===== config.mk =====
export PLATFORM = asap7
export DESIGN_NAME = fff_arbiter_n
export DESIGN_NICKNAME = d
export VERILOG_FILES = /design/src/rtl/fff_pkg.sv /design/src/rtl/fff_sync_edge.sv /design/src/rtl/fff_arbiter_n.sv
export SDC_FILE = /design/constraint.sdc
export NUM_CORES = 1
export LEC_CHECK = 0
export BUFFER_PORTS_ARGS = -buffer_cell BUFx2_ASAP7_75t_R
export CORE_ASPECT_RATIO = 0.6
export CORE_MARGIN = 2
export CORE_UTILIZATION = 35
export CORNER = BC
export DETAILED_ROUTE_END_ITERATION = 12
export SLEW_MARGIN = 10
export SYNTH_ARGS = -nofsm -noshare
export SYNTH_HDL_FRONTEND = slang
export SYNTH_SLANG_ARGS = --single-unit

===== constraint.sdc =====
# times in ps, capacitances in fF
create_clock -name clk -period 235 [get_ports clk]
set_input_delay 35.25 -clock clk [delete_from_list [all_inputs] [get_ports clk]]
set_output_delay 35.25 -clock clk [all_outputs]
set_load 2 [all_outputs]

===== src/rtl/fff_pkg.sv =====
// Shared types and helpers for the N-player fastest-finger-first arbiter.
package fff_pkg;

  localparam int STATE_W = 2;

  typedef enum logic [STATE_W-1:0] {
    ST_IDLE    = 2'd0,
    ST_ARMED   = 2'd1,
    ST_WON     = 2'd2,
    ST_TIMEOUT = 2'd3
  } fff_state_e;

  localparam int TIE_FIXED = 0;
  localparam int TIE_RR    = 1;

  // Binary index width, never narrower than one bit.
  function automatic int id_w(input int n);
    return (n <= 2) ? 1 : $clog2(n);
  endfunction

endpackage


===== src/rtl/fff_sync_edge.sv =====
// One buzzer channel: multi-stage synchroniser followed by a rising-edge pulse.
module fff_sync_edge #(
  parameter int SYNC_STAGES = 2
) (
  input  logic clk,
  input  logic rst_n,
  input  logic d,
  output logic rise
);

  logic [SYNC_STAGES-1:0] sync_q;
  logic                   prev_q;

  // Shift the raw button through the chain; keep a one-cycle-old copy of the output.
  always_ff @(posedge clk or negedge rst_n) begin
    if (!rst_n) begin
      sync_q <= '0;
      prev_q <= 1'b0;
    end else begin
      sync_q <= {sync_q[SYNC_STAGES-2:0], d};
      prev_q <= sync_q[SYNC_STAGES-1];
    end
  end

  // A held level produces exactly one pulse.
  assign rise = sync_q[SYNC_STAGES-1] & ~prev_q;

endmodule


===== src/rtl/fff_arbiter_n.sv =====
// N-player fastest-finger-first arbiter: synchronised press detection,
// false-start lockout, single-winner latch with tie-break and answer timer.
module fff_arbiter_n
  import fff_pkg::*;
#(
  parameter int N_PLAYERS     = 4,
  parameter int SYNC_STAGES   = 2,
  parameter int ANSWER_CYCLES = 1000,
  parameter int TIE_MODE      = 0
) (
  input  logic                                clk,
  input  logic                                rst_n,
  input  logic [N_PLAYERS-1:0]                buzzer,
  input  logic                                arm,
  input  logic                                clear,
  output logic                                winner_valid,
  output logic [N_PLAYERS-1:0]                winner_onehot,
  output logic [fff_pkg::id_w(N_PLAYERS)-1:0] winner_id,
  output logic [N_PLAYERS-1:0]                false_start,
  output logic                                timeout,
  output logic [STATE_W-1:0]                  state_o
);

  localparam int IDW = fff_pkg::id_w(N_PLAYERS);
  localparam int TW  = (ANSWER_CYCLES < 1) ? 1 : $clog2(ANSWER_CYCLES + 1);

  logic [N_PLAYERS-1:0] press;
  logic [N_PLAYERS-1:0] cand;
  logic                 found;
  logic [IDW-1:0]       gnt_id;
  logic [IDW-1:0]       rr_ptr;
  logic [TW-1:0]        timer;
  fff_state_e           state;
  int                   idx;

  for (genvar i = 0; i < N_PLAYERS; i++) begin : g_sync
    fff_sync_edge #(.SYNC_STAGES(SYNC_STAGES)) u_se (
      .clk  (clk),
      .rst_n(rst_n),
      .d    (buzzer[i]),
      .rise (press[i])
    );
  end

  assign cand = press & ~false_start;

  // First candidate found walking upward from the start point, wrapping at N-1.
  always_comb begin
    found  = 1'b0;
    gnt_id = '0;
    idx    = 0;
    for (int k = 0; k < N_PLAYERS; k++) begin
      idx = k + ((TIE_MODE == TIE_RR) ? int'(rr_ptr) : 0);
      if (idx >= N_PLAYERS) idx = idx - N_PLAYERS;
      if (!found && cand[idx]) begin
        found  = 1'b1;
        gnt_id = IDW'(idx);
      end
    end
  end

  // Round FSM with registered winner, lockout, timer and pointer state.
  always_ff @(posedge clk or negedge rst_n) begin
    if (!rst_n) begin
      state         <= ST_IDLE;
      winner_valid  <= 1'b0;
      winner_onehot <= '0;
      winner_id     <= '0;
      false_start   <= '0;
      timeout       <= 1'b0;
      timer         <= '0;
      rr_ptr        <= '0;
    end else if (clear) begin
      state         <= ST_IDLE;
      winner_valid  <= 1'b0;
      winner_onehot <= '0;
      winner_id     <= '0;
      false_start   <= '0;
      timeout       <= 1'b0;
      timer         <= '0;
    end else begin
      case (state)
        ST_IDLE: begin
          false_start <= false_start | press;
          if (arm) state <= ST_ARMED;
        end
        ST_ARMED: begin
          if (found) begin
            state         <= ST_WON;
            winner_valid  <= 1'b1;
            winner_onehot <= {{(N_PLAYERS-1){1'b0}}, 1'b1} << gnt_id;
            winner_id     <= gnt_id;
            timer         <= TW'(ANSWER_CYCLES);
            rr_ptr        <= (int'(gnt_id) == N_PLAYERS - 1) ? '0 : gnt_id + 1'b1;
          end
        end
        ST_WON: begin
          if (timer != '0) timer <= timer - 1'b1;
          if (timer == TW'(1)) begin
            state   <= ST_TIMEOUT;
            timeout <= 1'b1;
          end
        end
        ST_TIMEOUT: ;
        default: state <= ST_IDLE;
      endcase
    end
  end

  assign state_o = state;

endmodule


===== asap7_excerpts/config.mk =====
# Excerpt of asap7/config.mk
# The design's config.mk overrides what is set with ?=.
export DONT_USE_CELLS          = *x1p*_ASAP7* *xp*_ASAP7*
export DONT_USE_CELLS          += SDF* ICG*
export IO_PLACER_H             ?= M4
export IO_PLACER_V             ?= M5
export PLACE_DENSITY ?= 0.60
export MIN_ROUTING_LAYER       ?= M2
export MIN_CLK_ROUTING_LAYER   ?= M4
export MAX_ROUTING_LAYER       ?= M7

===== asap7_excerpts/tech.lef =====
# Excerpt of asap7/lef/asap7_tech_1x_201209.lef
LAYER M2
  TYPE ROUTING ;
  DIRECTION HORIZONTAL ;
  WIDTH 0.018 ;
  PITCH 0.045 0.036 ;
END M2
LAYER M3
  TYPE ROUTING ;
  DIRECTION VERTICAL ;
  PITCH 0.036 ;
  WIDTH 0.018 ;
END M3
LAYER M4
  TYPE ROUTING ;
  DIRECTION HORIZONTAL ;
  PITCH 0.048 ;
  WIDTH 0.024 ;
END M4
LAYER M5
  TYPE ROUTING ;
  DIRECTION VERTICAL ;
  PITCH 0.048 ;
  WIDTH 0.024 ;
END M5
LAYER M6
  TYPE ROUTING ;
  DIRECTION HORIZONTAL ;
  PITCH 0.064 ;
  WIDTH 0.032 ;
END M6
LAYER M7
  TYPE ROUTING ;
  DIRECTION VERTICAL ;
  PITCH 0.064 ;
  WIDTH 0.032 ;
  TYPE ROUTING ;
  DIRECTION VERTICAL ;
END M7
# Excerpt of asap7/lef/asap7sc7p5t_28_R_1x_220121a.lef
SITE asap7sc7p5t
  CLASS CORE ;
  SIZE 0.054 BY 0.270 ;
END asap7sc7p5t

===== asap7_excerpts/setRC.tcl =====
# Excerpt of asap7/setRC.tcl
# kohm/um and fF/um, for estimates until the routed wires are extracted.
set_layer_rc -layer M2 -resistance 4.62311E-02 -capacitance 1.84542E-01
set_layer_rc -layer M3 -resistance 3.63251E-02 -capacitance 1.53955E-01
set_layer_rc -layer M4 -resistance 2.03083E-02 -capacitance 1.89434E-01
set_layer_rc -layer M5 -resistance 1.93005E-02 -capacitance 1.71593E-01
set_layer_rc -layer M6 -resistance 1.18619E-02 -capacitance 1.76146E-01
set_layer_rc -layer M7 -resistance 1.25311E-02 -capacitance 1.47030E-01
set_wire_rc -signal -resistance 3.23151E-02 -capacitance 1.73323E-01
set_wire_rc -clock -resistance 5.13971E-02 -capacitance 1.44549E-01

===== asap7_excerpts/cells.lib =====
/* Parts of the Liberty data used for synthesis and timing (excerpt, values as in the source).
   Cells: for some kinds of gate, the type with the most total area after synthesis (run 1). It also
   covers part of the worst setup path after layout (run 1). Some of that path's arcs have their
   delay table, in full. The other tables are samples, cut to their first index points. All files
   have the units and conditions of the first. Other cells, attributes and tables are omitted. */
/* asap7/lib/NLDM/asap7sc7p5t_AO_RVT_FF_nldm_211120.lib.gz */
library (asap7sc7p5t_AO_RVT_FF_nldm_211120) {
  delay_model : table_lookup;
  capacitive_load_unit (1,ff);
  leakage_power_unit : "1pW";
  time_unit : "1ps";
  voltage_unit : "1V";
  nom_temperature : 0;
  nom_voltage : 0.77;
  operating_conditions (PVT_0P77V_0C) {
    process : 1;
    temperature : 0;
    voltage : 0.77;
  }
  cell (AO21x1_ASAP7_75t_R) {
    area : 0.08748;
    leakage_power () {
      value : 82.0151;
    }
    pin (Y) {
      direction : output;
      function : "(A1 * A2) + (B)";
    }
    pin (A1) {
      direction : input;
      capacitance : 0.620008;
    }
    pin (A2) {
      direction : input;
      capacitance : 0.634173;
    }
    pin (B) {
      direction : input;
      capacitance : 0.634463;
    }
  }
}
/* asap7/lib/NLDM/asap7sc7p5t_INVBUF_RVT_FF_nldm_220122.lib.gz */
library (asap7sc7p5t_INVBUF_RVT_FF_nldm_211120) {
  cell (INVx1_ASAP7_75t_R) {
    area : 0.04374;
    leakage_power () {
      value : 32.6162;
    }
    pin (Y) {
      direction : output;
      function : "!A";
    }
    pin (A) {
      direction : input;
      capacitance : 0.683716;
    }
  }
}
/* asap7/lib/NLDM/asap7sc7p5t_OA_RVT_FF_nldm_211120.lib.gz */
library (asap7sc7p5t_OA_RVT_FF_nldm_211120) {
  lu_table_template (delay_template_7x7_x1) {
    variable_1 : input_net_transition;
    variable_2 : total_output_net_capacitance;
  }
  cell (OA211x2_ASAP7_75t_R) {
    area : 0.11664;
    leakage_power () {
      value : 109.87;
    }
    pin (Y) {
      direction : output;
      function : "(A1 * B * C) + (A2 * B * C)";
      timing () {
        related_pin : "A2";
        timing_sense : positive_unate;
        timing_type : combinational;
        cell_fall (delay_template_7x7_x1) {
          index_1 ("5, 10, 20, 40, 80, 160, 320");
          index_2 ("1.44, 2.88, 5.76, 11.52, 23.04, 46.08, 92.16");
          values ( \
            "22.2619, 25.0591, 29.6048, 37.3094, 51.3001, 78.3218, 131.979", \
            "23.5575, 26.3436, 30.8953, 38.6125, 52.609, 79.6357, 133.335", \
            "26.6167, 29.4031, 33.9049, 41.622, 55.6125, 82.6471, 136.315", \
            "32.2548, 35.0184, 39.5436, 47.3294, 61.2242, 88.2751, 141.917", \
            "40.6716, 43.6046, 48.3554, 56.2732, 70.4795, 97.5142, 151.143", \
            "52.8442, 56.0481, 61.1071, 69.2472, 83.2346, 110.642, 164.012", \
            "70.808, 74.3536, 79.8881, 88.4913, 102.952, 129.892, 183.625" \
          );
        }
      }
    }
    pin (A1) {
      direction : input;
      capacitance : 0.541166;
    }
    pin (A2) {
      direction : input;
      capacitance : 0.570419;
    }
    pin (B) {
      direction : input;
      capacitance : 0.437017;
    }
    pin (C) {
      direction : input;
      capacitance : 0.447261;
    }
  }
}
/* asap7/lib/NLDM/asap7sc7p5t_SIMPLE_RVT_FF_nldm_211120.lib.gz */
library (asap7sc7p5t_SIMPLE_RVT_FF_nldm_250407) {
  lu_table_template (delay_template_7x7) {
    variable_1 : input_net_transition;
    variable_2 : total_output_net_capacitance;
  }
  cell (AND3x1_ASAP7_75t_R) {
    area : 0.08748;
    cell_leakage_power : 64.4823;
    leakage_power () {
      value : 64.4823;
    }
    pin (Y) {
      direction : output;
      function : "(A * B * C)";
    }
    pin (A) {
      direction : input;
      capacitance : 0.653322;
    }
    pin (B) {
      direction : input;
      capacitance : 0.612447;
    }
    pin (C) {
      direction : input;
      capacitance : 0.645417;
    }
  }
  cell (OR3x1_ASAP7_75t_R) {
    area : 0.08748;
    pin (Y) {
      direction : output;
      function : "(A) + (B) + (C)";
      timing () {
        related_pin : "B";
        timing_sense : positive_unate;
        timing_type : combinational;
        cell_fall (delay_template_7x7) {
          index_1 ("5, 10, 20, 40, 80, 160, 320");
          index_2 ("0.72, 1.44, 2.88, 5.76, 11.52, 23.04, 46.08");
          values ( \
            "19.2169, 21.7814, 26.0397, 33.4254, 47.1044, 73.8192, 127.044", \
            "20.2748, 22.8326, 27.0857, 34.4821, 48.1633, 74.8882, 128.115", \
            "22.4748, 25.0305, 29.2927, 36.6892, 50.3726, 77.0935, 130.352", \
            "25.9875, 28.6273, 33.0291, 40.5594, 54.3197, 81.0686, 134.302", \
            "31.447, 34.216, 38.7115, 46.3394, 60.2711, 87.1582, 140.417", \
            "40.3625, 43.3191, 47.9924, 55.8124, 69.782, 96.7108, 150.181", \
            "54.7927, 58.0733, 63.2417, 71.4313, 85.6963, 112.686, 165.906" \
          );
        }
      }
    }
    pin (A) {
      direction : input;
      capacitance : 0.653695;
    }
    pin (B) {
      direction : input;
      capacitance : 0.613187;
    }
    pin (C) {
      direction : input;
      capacitance : 0.646268;
    }
  }
}
/* asap7/lib/NLDM/asap7sc7p5t_SEQ_RVT_FF_nldm_220123.lib */
library (asap7sc7p5t_SEQ_RVT_FF_nldm_220123) {
  power_lut_template (passive_power_template_7x1) {
    variable_1 : input_transition_time;
  }
  cell (DFFASRHQNx1_ASAP7_75t_R) {
    area : 0.37908;
    leakage_power () {
      value : 190.671;
    }
    pin (QN) {
      direction : output;
      function : "IQN";
    }
    pin (CLK) {
      direction : input;
      capacitance : 0.503152;
      internal_power () {
        when : "(!D * !RESETN * !SETN * !QN)";
        rise_power (passive_power_template_7x1) {
          index_1 ("5, 10, 20");
          values ( \
            "0.3345, 0.32966, 0.324972" \
          );
        }
      }
    }
    pin (D) {
      direction : input;
      capacitance : 0.623429;
    }
    pin (RESETN) {
      direction : input;
      capacitance : 0.802909;
    }
    pin (SETN) {
      direction : input;
      capacitance : 1.16446;
    }
    ff (IQN,IQNN) {
      clear : "!SETN";
      clocked_on : "CLK";
      next_state : "!D";
      preset : "!RESETN";
    }
  }
}

# ---- After elaboration in Yosys (flattened, before gate mapping)
# Index checks and enable logic that the tools add are counted.
dict set report totals {
  output_inout_bits 14
  input_bits 8
  elab_cells 84
  regBits 36
}
dict set report classes {
  reduce_logical 19
  n_mux 30
  eq_ne 7
  shifts 1
  n_bitwise 11
  add_sub_neg 1
}
# operator count
set op_table {}
lappend op_table {{$mux W10} 3}
lappend op_table {{$mux W4} 5}
lappend op_table {{$pmux W10 S2} 1}
lappend op_table {{$mux W2} 9}
lappend op_table {{$ne A3 B3 Y1 const B} 4}
lappend op_table {{$mux W1} 11}
lappend op_table {{$eq A10 B1 Y1 const B} 1}
lappend op_table {{$reduce_bool A10 Y1} 1}
lappend op_table {{$reduce_bool A2 Y1} 5}
lappend op_table {{$sub A10 B1 Y10 const B} 1}
lappend op_table {{$pmux W2 S3} 1}
lappend op_table {{$and A1 B1 Y1} 4}
lappend op_table {{$and A4 B4 Y4} 1}
lappend op_table {{$not A1 Y1} 4}
lappend op_table {{$not A4 Y4} 1}
lappend op_table {{$or A4 B4 Y4} 1}
lappend op_table {{$reduce_and A2 Y1} 2}
lappend op_table {{$reduce_and A4 Y1} 1}
lappend op_table {{$reduce_bool A4 Y1} 1}
lappend op_table {{$shl A1 B2 Y4 const A} 1}
lappend op_table {{$logic_and A1 B1 Y1} 3}
lappend op_table {{$logic_not A1 Y1} 3}
lappend op_table {{$reduce_and A3 Y1} 1}
lappend op_table {{$reduce_bool A3 Y1} 1}
lappend op_table {{other kinds (3)} 3}

# ---- Longest topological paths before layout
# Gate-level depths: netlist (run 1).
dict set report depth {
  ltp_word 17
  depth_mapped 7
  ltp_nobuf 5
}

# ---- Hierarchy
# From an unflattened synthesis (run 1), not the netlist that was laid out.
dict set report unflattened {
  cells_unflattened 166
  hier_area_um2 26.186
}
# module cells_each instances area_each_um2
set modules_own_cells {}
lappend modules_own_cells {fff_arbiter_n 138 1 20.412}
lappend modules_own_cells {fff_sync_edge 7 4 1.443}

# ---- Worst setup path after synthesis (run 1)
# OpenSTA, ideal clock, no wires.
dict set report synth_timing {
  path_kind {reg2reg}
  startpoint {reg state[1] (netlist: state_o[1])}
  endpoint {reg timer[1]}
  t_arrival_ps 172.2
  path_stages_with_launch 8
  n_path_buf 2
  synth_period_minus_slack_ps 188.1
  slack_ps 46.9
  path_cell_list {DFFASRHQNx1 -> BUFx6f -> INVx8 -> OR3x2 -> OR3x1 -> BUFx6f -> OA211x2 -> OAI22x1}
}
dict set report synth_between {
  elab_chain_cells 3
  elab_cells_between_ends 8
  cone_classes {eq/ne: 4; mux: 2; reduce/logical: 2}
}
# item line_no
set synth_rtl {}
lappend synth_rtl {{start, declared} fff_arbiter_n.sv:33} ;# fff_state_e state;
lappend synth_rtl {{start signal, assigned} fff_arbiter_n.sv:65} ;# state <= ST_IDLE;
lappend synth_rtl {{start signal, assigned} fff_arbiter_n.sv:74} ;# state <= ST_IDLE;
lappend synth_rtl {{start signal, assigned} fff_arbiter_n.sv:85} ;# if (arm) state <= ST_ARMED;
lappend synth_rtl {{$eq A2 B2 Y1 or $eq A2 B1 Y1 (tied branches)} fff_arbiter_n.sv:82} ;# case (state)
lappend synth_rtl {{$ne A3 B3 Y1 (no source line), or another cell as far along} -}
lappend synth_rtl {{$reduce_and A3 Y1 (no source line) or $mux W10 (tied branches)} -}
lappend synth_rtl {{end signal, assigned} fff_arbiter_n.sv:93} ;# timer <= TW'(ANSWER_CYCLES);
lappend synth_rtl {{end signal, assigned} fff_arbiter_n.sv:98} ;# if (timer != '0) timer <= timer - 1'b1;
lappend synth_rtl {{end, declared} fff_arbiter_n.sv:32} ;# logic [TW-1:0] timer;
# Parallel ways exist; a longest one is shown, timed or not.
# A chain may end at the register's enable or synchronous reset.

# ---- Worst setup path in the final report (run 1)
dict set report layout_timing {
  startpoint {reg state[1] (netlist: state_o[1])}
  endpoint {reg timer[5]}
}
# Same word-level chain as after synthesis.

# ---- Use of the excerpt's cells after synthesis (run 1)
# cell count total_area_um2
set synth_cell_usage {}
lappend synth_cell_usage {DFFASRHQNx1 36 13.647}
lappend synth_cell_usage {INVx1 30 1.312}
lappend synth_cell_usage {AO21x1 13 1.137}
lappend synth_cell_usage {OA211x2 9 1.050}
lappend synth_cell_usage {AND3x1 9 0.787}
lappend synth_cell_usage {OR3x1 5 0.437}
lappend synth_cell_usage {{types not in the excerpt (25)} 60 6.678}
lappend synth_cell_usage {total 162 25.048}

# ---- Worst setup path after layout (run 1), arc by arc
# With extracted wires. A load is pins plus wire; the timer also models wire resistance, so a delay can differ from the table's value at that load.
dict set report layout_launch {
  path_kind {reg2reg}
  launch_clock_arrival_ps 40.1
}
# cell pins edge_in_out input_wire_delay_ps input_transition_ps fanout output_load_fF arc_delay_ps
set layout_arcs {}
lappend layout_arcs {DFFASRHQNx1 {CLK -> QN} {rise -> rise} 0.0 14.6 2 5.86 58.9}
lappend layout_arcs {INVx8 {A -> Y} {rise -> fall} 0.2 45.1 7 5.26 9.0}
lappend layout_arcs {OR3x2 {B -> Y} {fall -> fall} 0.6 12.3 4 3.99 30.0}
lappend layout_arcs {OR3x1 {B -> Y} {fall -> fall} 0.3 17.9 11 9.35 44.0}
lappend layout_arcs {OA211x2 {C -> Y} {fall -> fall} 1.4 53.4 1 0.64 41.4}
lappend layout_arcs {OA211x2 {A2 -> Y} {fall -> fall} 0.0 9.9 1 0.78 22.3}
dict set report layout_capture {
  t_arrival_ps 248.3
  t_required_ps 271.4
  slack_ps 23.1
}

==> flow_summary.toml, run 1 <==
[die]
fp.dieW_um = 14.92
start_util = 0.3716
core_um2 = 67.40
dieArea_um2 = 157.5
die_h_um = 10.55
pin_count = 22
rows = 23

[sta]
period_needed_ps = 211.9
worstMarginPinSlew_ps = 125.7
slew_viol_final = 0
max_slew_margin = 0.6071
setup_tns_ps = 0
setup_viol = 0
skew_ps = 2.370
min_period_over_period = 0.9017
hold_violations = 0
fmax_ghz = 4.719
grt_setup_unrepaired = "false"

[pwr]
vdd_drop_max_mv = 6.822
p_per_area_mw_per_mm2 = 16480
power.leakage_uw = 0.01332

[yosys]
synth_comb_area_leader = "compound AO/OA/AOI/OAI gates"
synthAdderAreaFrac = 0
ys_seq_area_frac = 0.5448
ys_ff_latch = 36
netlist_area_um2 = 25.05
synth_compound_area_frac = 0.1997
yosys_warnings = 1
syn_inst = 162
synth_cell_types = 31
synth-simple-area-share = 0.1548
synth-xor-area-share = 0.01281
synth.avg_cell_area_um2 = 0.1546

[placement]
port_buffers = 21
dpl_cell_area_um2 = 29.22
gp_congestion = 0.5605
hpwlAfterDp_um = 371.3

[run]
maxCapViolCount = 0

[clocking]
ctsHtreeMaxLevel = 2
cts_root_buffer = "BUFx4"
cts_tree = "done"
cts_buffer_depth = 2
cts_buffers = 5
clock-sinks = 36
clkLatencyLatePin_ps = 41
clk_pin_slew_ps = 16
cts_resized = 0

[routing]
wl_um = 493
vias_per_cell = 6.182
drc = 0
drtIter0Drc = 84
num_vias = 1694
drt-wirelength-per-cell_um = 1.799
ant_nets = 0
first_pass_iters = 3

[global_routing]
globalRouteOverflowTotal = 0
grt_pass1_vias = 1481
grt_max_degree = 37
grt_pass1_wl_um = 783
grt_usage = 0.03933

[layout]
multiInputGateArea_um2 = 9.200
layout.cells.most_common_list = "36 x DFFASRHQNx1, 36 x TIEHIx1, 30 x INVx1, 26 x BUFx2, 13 x AO21x1"
fin_nets = 236
fillers = 365
fin_area_um2 = 30.33
antenna_cells = 0
synthToLayoutAreaGrowth_pct = 21.07
seqCellArea_um2 = 13.65
post_route_cells_drive_above_1_share = 0.3070

[critical_path]
cp-start-kind = "flop"
arrival_ps = 248
crit_path_end_kind = "flop"
r2r_cells = 5
path_class = "flop to flop"
cp_max_fo = 11
crit_required_ps = 271

[worst_hold_path]
whs_path_depth = 2
hp-class = "input port to flop"

[outcome]
status = "finished clean"
## layer usage
layer	share of wire	vias to the layer above	track usage	wire (µm)
M4	0.077	15	0.01793	38
M7	0	-	0	0
M6	0	0	0	0
M2	0.49	943	0.1070	244
M3	0.41	84	0.05807	200
M1	-	652	-	-
M5	0.018	0	0.01068	9
## cell type report
class / count / share of cell area
multi-input cells: 87 / 0.3034
inverters: 33 / 0.05192
tie cells: 36 / 0.05192
repair buffers: 29 / 0.07163
clock buffers: 7 / 0.02692
flip-flops and latches: 36 / 0.4500
well taps: 46 / 0.04423
## what timing repair did
| item | in CTS | in global routing |
|---|---|---|
| hold buffers | 4 | 0 |
| hold endpoints to repair | 4 | 0 |
| setup buffers | 0 | 0 |
| setup endpoints to repair | 0 | 0 |
## flip-flops by register name, indices dropped and copies added (netlist names)
name / cells
g_sync.u_se.prev_q: 4
state_o: 2
winner_id: 2
false_start: 4
g_sync.u_se.sync_q: 8
winner_valid: 1
winner_onehot: 4
timer: 10
timeout: 1
## worst paths after layout
kind / from / to / slack, ps
min: buzzer[1] / g_sync[1].u_se.sync_q[0] / 3
max reg2reg: state_o[1] / timer[5] / 23
min reg2reg: g_sync[1].u_se.sync_q[0] / g_sync[1].u_se.sync_q[1] / 31
min in group asynchronous: rst_n / timer[0] / 9
max in group asynchronous: rst_n / g_sync[2].u_se.sync_q[1] / 195
max: state_o[1] / timer[5] / 23
## power by group
| part | switching (µW) | internal, µW | leakage [µW] |
|---|---|---|---|
| Combinational | 75.1 | 63.1 | 0.00870 |
| Sequential | 17.7 | 186 | 0.00397 |
| Clock | 72.3 | 84.9 | 0.000652 |
## cell families after synthesis
logic type      after synthesis
buf+inv                      38
xor+xnor                      2
other cells                   1
flops                        36
compound gates               44
simple gates                 41
## synthesized netlist by cell type
library cell   n  area (µm²)
DFFASRHQNx1   36       13.65
INVx1         30       1.312
AO21x1        13       1.137
AND3x1         9      0.7873
OA211x2        9       1.050
AND2x2         6      0.5249
NAND2x1        6      0.5249
OA21x2         6      0.6124
OR3x1          5      0.4374
AND4x1         4      0.4082
OAI22x1        4      0.5832
AND4x2         3      0.3499
AO22x1         3      0.3937
AO32x1         3      0.3499
BUFx6f         3      0.4374
AO33x2         2      0.2916
BUFx2          2      0.1458
INVx2          2      0.1166
NOR2x1         2      0.1750
OAI21x1        2      0.2333
OR3x2          2      0.2041
AOI221x1       1      0.2041
AOI22x1        1      0.1458
INVx8          1      0.1458
NAND3x1        1      0.1604
OR2x2          1     0.08748
OR4x1          1      0.1021
OR5x1          1      0.1166
TIEHIx1        1     0.04374
XNOR2x2        1      0.1604
XOR2x2         1      0.1604
## through the flow
step | setup WS (ps) | power (µW) | util | hold slack, ps | instances
2_1_floorplan | 46.91 | 319.1 | - | 18.35 | 197
3_3_place_gp | 28.84 | 344.6 | 0.4335 | 30.90 | 263
3_5_place_dp | 28.16 | 344.7 | 0.4335 | 31.33 | 263
4_1_cts | 25.47 | 503.0 | 0.4499 | 2.860 | 274
5_1_grt | 20.19 | 518.7 | 0.4499 | 1.498 | 274
6_report | 23.10 | 499.7 | 0.4499 | 3.464 | 274
## critical path, cell delays in order, from the launching register on
cell	delay, ps
DFFASRHQNx1	59
INVx8	9
OR3x2	30
OR3x1	44
OA211x2	41
OA211x2	22
Note: power is estimated with default switching activity, not from simulation.
==> run 2, diff against run 1 <==
--- a/config.mk
+++ b/config.mk
@@ -10,6 +10,7 @@
 export CORE_MARGIN = 2
 export CORE_UTILIZATION = 35
 export CORNER = BC
+export CTS_BUF_LIST = BUFx4_ASAP7_75t_R BUFx8_ASAP7_75t_R
 export DETAILED_ROUTE_END_ITERATION = 12
 export SLEW_MARGIN = 10
 export SYNTH_ARGS = -nofsm -noshare
==> run 2 against run 1 <==
Fmax increased by 0.49%. Final area fell by 0.48%. Critical path depth is the same. Combinational power hardly changed. Count of clock-buffer cells in the layout decreased by 1. Critical endpoint unchanged. Global-route usage is essentially flat. Worst setup slack improved by 1.0 ps. Sequential share of layout area is 0.22 points higher. Wire length is the same.
==> flow_summary.toml, run 2 (synthesized netlist as in run 1, its figures left out) <==
[clocking]
cts_root_buffer = "BUFx4"
clkLatencyLatePin_ps = 41
clk_pin_slew_ps = 16
ctsHtreeMaxLevel = 2
cts_resized = 0
cts_tree = "done"
cts_buffers = 5
cts_buffer_depth = 2
cts_setup_buffers = 0
clock-sinks = 36

[critical_path]
cpLargestDelayFamily = "simple AND/OR/NAND/NOR gates"
crit_path_end_kind = "flop"
arrival_ps = 247
critical_path.cell_chain = "INVx8, OR3x2, OR3x1, OA211x2, OA211x2"
cp-start-kind = "flop"
path_class = "flop to flop"
crit_required_ps = 272
crit_slowest_cell = "DFFASRHQNx1"
path_buf_inv = 1
critPathMostFrequentCell = "OA211x2"
cp_max_fo = 11
slowest_delay_ps = 59

[global_routing]
grt_usage = 0.03920
grt_pass1_wl_um = 782
globalRouteOverflowTotal = 0
grt_pass1_vias = 1477
grt_max_degree = 37

[pwr]
p_per_area_mw_per_mm2 = 15810
power.leakage_uw = 0.01316
p_sw_uw = 165.1
pwr-share-seq = 0.428
vdd_drop_max_mv = 7.343
p_int_uw = 312.0
switching_share = 0.3461
p_comb_frac = 0.290
p_clk_frac = 0.282

[sta]
period_needed_ps = 210.9
hold_violations = 0
fmax_ghz = 4.742
max_slew_margin = 0.6035
worstMarginPinSlew_ps = 126.9
grt_setup_unrepaired = "false"
slew_viol_final = 0
min_period_over_period = 0.8973
setup_tns_ps = 0
skew_ps = 2.488
setup_viol = 0

[routing]
drtIter0Drc = 87
m3_length_um = 199
wl_m2_um = 247
drc = 0
wl_m4_um = 37
wl_um = 493
first_pass_iters = 3
vias_per_cell = 6.223
num_vias = 1705
drt-wirelength-per-cell_um = 1.799
ant_nets = 0

[worst_hold_path]
hp-class = "input port to flop"

[layout]
synthToLayoutAreaGrowth_pct = 20.49
largest_reg_flops = 10
layout.cells.most_common_list = "36 x DFFASRHQNx1, 36 x TIEHIx1, 30 x INVx1, 25 x BUFx2, 13 x AO21x1"
antenna_cells = 0
post_route_cells_drive_above_1_share = 0.3070
reg_top3 = "timer (10), g_sync.u_se.sync_q (8)"
final_cells = 274
fin_nets = 236
fin_area_um2 = 30.18
regMostFlops = "timer"

[placement]
hpwlAfterDp_um = 371.3
gp_congestion = 0.5605
dpl_cell_area_um2 = 29.22
port_buffers = 21
place_inst = 263

[die]
fp.dieW_um = 14.92
die_h_um = 10.55
rows = 23
pin_count = 22
dieArea_um2 = 157.5
start_util = 0.3716
core_um2 = 67.40

[outcome]
status = "finished clean"

[run]
maxCapViolCount = 0
## run 2: cell count changes in the layout (fill, tap and decap cells not counted), sizes merged
cell	delta
BUF	-1
INV	+1
## run 2: through the flow
step                      utilization  setup slack (ps)  hold WS, ps  total power [µW]
final                          0.4478             24.12        3.313             477.1
after floorplan                     -             46.91        18.35             319.1
after global placement         0.4335             28.84        30.90             344.6
after CTS                      0.4478             25.57        2.864             480.5
after global routing           0.4478             20.55        1.767             495.8
after detailed placement       0.4335             28.16        31.33             344.7
## run 2: worst paths after layout
path	end	slack [ps]	startpoint	depth (start not counted)
max in group asynchronous	g_sync[2].u_se.sync_q[0]	195	rst_n	1
min in group asynchronous	timer[0]	9	rst_n	1
worst min-delay path	g_sync[1].u_se.sync_q[0]	3	buzzer[1]	2
worst max register to register	timer[5]	24	state_o[1]	5
worst max-delay path	timer[5]	24	state_o[1]	5
worst min register to register	g_sync[2].u_se.sync_q[1]	31	g_sync[2].u_se.sync_q[0]	1
## run 2: power groups by stage
stage          Combinational (µW)  Sequential [µW]  Clock, µW
2_1_floorplan                 114              205          0
3_3_place_gp                  136              208          0
3_5_place_dp                  137              208          0
4_1_cts                       138              204        138
5_1_grt                       145              205        145
6_report                      138              204        135
## run 2: repair_timing
action	in CTS	in global routing
hold buffers	4	0
endpoints found under the setup margin	0	0
hold endpoints to repair	4	0
## run 2: worst register-to-register path, stage delays in order (launching register included)
cell and delay (ps):
DFFASRHQNx1 59, INVx8 9, OR3x2 31, OR3x1 44, OA211x2 43, OA211x2 22
## run 2: layout make-up
class / count / area [µm²]
Fill cell: 367 / 37.22
Sequential cell: 36 / 13.65
Multi-Input combinational cell: 87 / 9.200
Timing Repair Buffer: 29 / 2.172
Inverter: 33 / 1.575
Tie cell: 36 / 1.575
Tap cell: 46 / 1.341
Clock buffer: 6 / 0.6124
Clock inverter: 1 / 0.05832
## run 2: per-layer routing
layer | vias up | global-route usage | share of wire
M1 | 652 | - | -
M2 | 953 | 0.1070 | 0.50
M3 | 85 | 0.05807 | 0.40
M4 | 15 | 0.01793 | 0.075
M5 | 0 | 0.009896 | 0.018
M6 | 0 | 0 | 0
M7 | - | 0 | 0
==> run 3, diff against run 2 <==
==> constraint.sdc (replaced) <==
# times in ps, capacitances in fF
create_clock -name clk -period 235 [get_ports clk]
set_input_delay 11.75 -clock clk [delete_from_list [all_inputs] [get_ports clk]]
set_output_delay 11.75 -clock clk [all_outputs]
set_load 2 [all_outputs]
==> run 3 against run 2 <==
The run now ends with hold timing unresolved. Sequential share of layout area is 1.3 points lower. Global-route usage about the same. Non-clock buffer count up 10. Sequential power about the same. Fmax is 0.18% lower.
==> flow_summary.toml, run 3 (synthesized netlist as in run 1, its figures left out) <==
[outcome]
status = "finished with violations"
failed_checks = "hold timing"

[global_routing]
grt_usage = 0.03872
globalRouteOverflowTotal = 0
grtUsagem3 = 0.06370
use_m2 = 0.09960
m4_usage = 0.01842
top_usage_layer = "M2"
grt_max_degree = 37
grt_pass1_vias = 1504
grt_pass1_wl_um = 778

[placement]
gp_congestion = 0.5457
port_buffers = 21
post-place-ws_ps = 27.18
hpwlAfterDp_um = 358.4
dpl_cell_area_um2 = 29.22

[clocking]
clock-sinks = 36
clkLatencyLatePin_ps = 41
cts.hold.buffers_added = 14
cts_buffers = 5
cts_setup_buffers = 0
clk_pin_slew_ps = 15
ctsHtreeMaxLevel = 2
cts_tree = "done"
cts_resized = 0
cts_root_buffer = "BUFx4"
cts_buffer_depth = 2

[critical_path]
crit_path_end_kind = "flop"
cp_max_fo = 11
cp-start-kind = "flop"
crit_required_ps = 272
path_class = "flop to flop"
arrival_ps = 248

[sta]
fmax_ghz = 4.733
min_period_over_period = 0.8990
max_slew_margin = 0.6338
period_needed_ps = 211.3
hold_violations = 1
postLayoutSetupSlackWorst_ps = 23.73
holdWs_ps = -0.4712
worstMarginPinSlew_ps = 117.2
slew_viol_final = 0
grt_setup_unrepaired = "false"
setup_tns_ps = 0
setup_viol = 0
skew_ps = 2.675

[routing]
num_vias = 1749
drt-wirelength-per-cell_um = 1.739
wl_um = 494
vias_per_cell = 6.158
drc = 0
drtIter0Drc = 28
ant_nets = 0
first_pass_iters = 6

[layout]
fin_area_um2 = 31.10
multiInputGateArea_um2 = 9.200
fillers = 338
reg_top3 = "timer (10), g_sync.u_se.sync_q (8)"
regMostFlops = "timer"
antenna_cells = 0
seqCellArea_um2 = 13.65
synthToLayoutAreaGrowth_pct = 24.16
post_route_cells_drive_above_1_share = 0.3361
layout.cells.most_common_list = "36 x DFFASRHQNx1, 36 x TIEHIx1, 35 x BUFx2, 30 x INVx1, 13 x AO21x1"
largest_reg_flops = 10
fin_nets = 246

[die]
dieArea_um2 = 157.5
die_h_um = 10.55
rows = 23
pin_count = 22
core_um2 = 67.40
start_util = 0.3716
fp.dieW_um = 14.92

[pwr]
p_per_area_mw_per_mm2 = 16330
power.leakage_uw = 0.01379
vdd_drop_max_mv = 7.254

[worst_hold_path]
hp-class = "input port to async pin"

[run]
maxCapViolCount = 0
run 3: final timing paths:
path,from,end,slack [ps],depth (start not counted)
worst max-delay path,state_o[1],timer[5],24,5
worst min-delay path,rst_n,timer[6],-0.5,2
worst max register to register,state_o[1],timer[5],24,5
worst min register to register,g_sync[0].u_se.sync_q[0],g_sync[0].u_se.sync_q[1],31,1
max in group asynchronous,rst_n,g_sync[2].u_se.sync_q[0],212,2
min in group clk,buzzer[0],g_sync[0].u_se.sync_q[0],3,4
run 3: stage by stage:
stage	hold slack, ps	utilization	cells	power, µW
5_1_grt	1.307	0.4614	284	525.5
4_1_cts	2.902	0.4614	284	511.0
6_report	-0.4712	0.4614	284	508.0
2_1_floorplan	-5.154	-	197	319.1
3_5_place_dp	12.90	0.4335	263	344.2
3_3_place_gp	12.83	0.4335	263	343.8
run 3: cell type report:
type	instances	share of cell area
multi-input combinational	87	0.2958
tie	36	0.05063
timing repair buffer	39	0.09330
inverter	33	0.05063
tap	46	0.04313
clock buffer	7	0.02766
sequential	36	0.4388
run 3: worst max-delay path: stages, from the launching register on:
cell and delay (ps):
DFFASRHQNx1 59, INVx8 9, OR3x2 30, OR3x1 44, OA211x2 41, OA211x2 22
run 3: power by group:
group	switching (µW)	internal [µW]
combinational	76.5	65.8
clock	73.8	89.0
sequential	16.4	186
run 3: routing by layer:
layer  up-vias  wire (µm)
M1         672          -
M2         956        220
M3         106        202
M4          15         60
M5           0         11
M6           0          0
M7           -          0
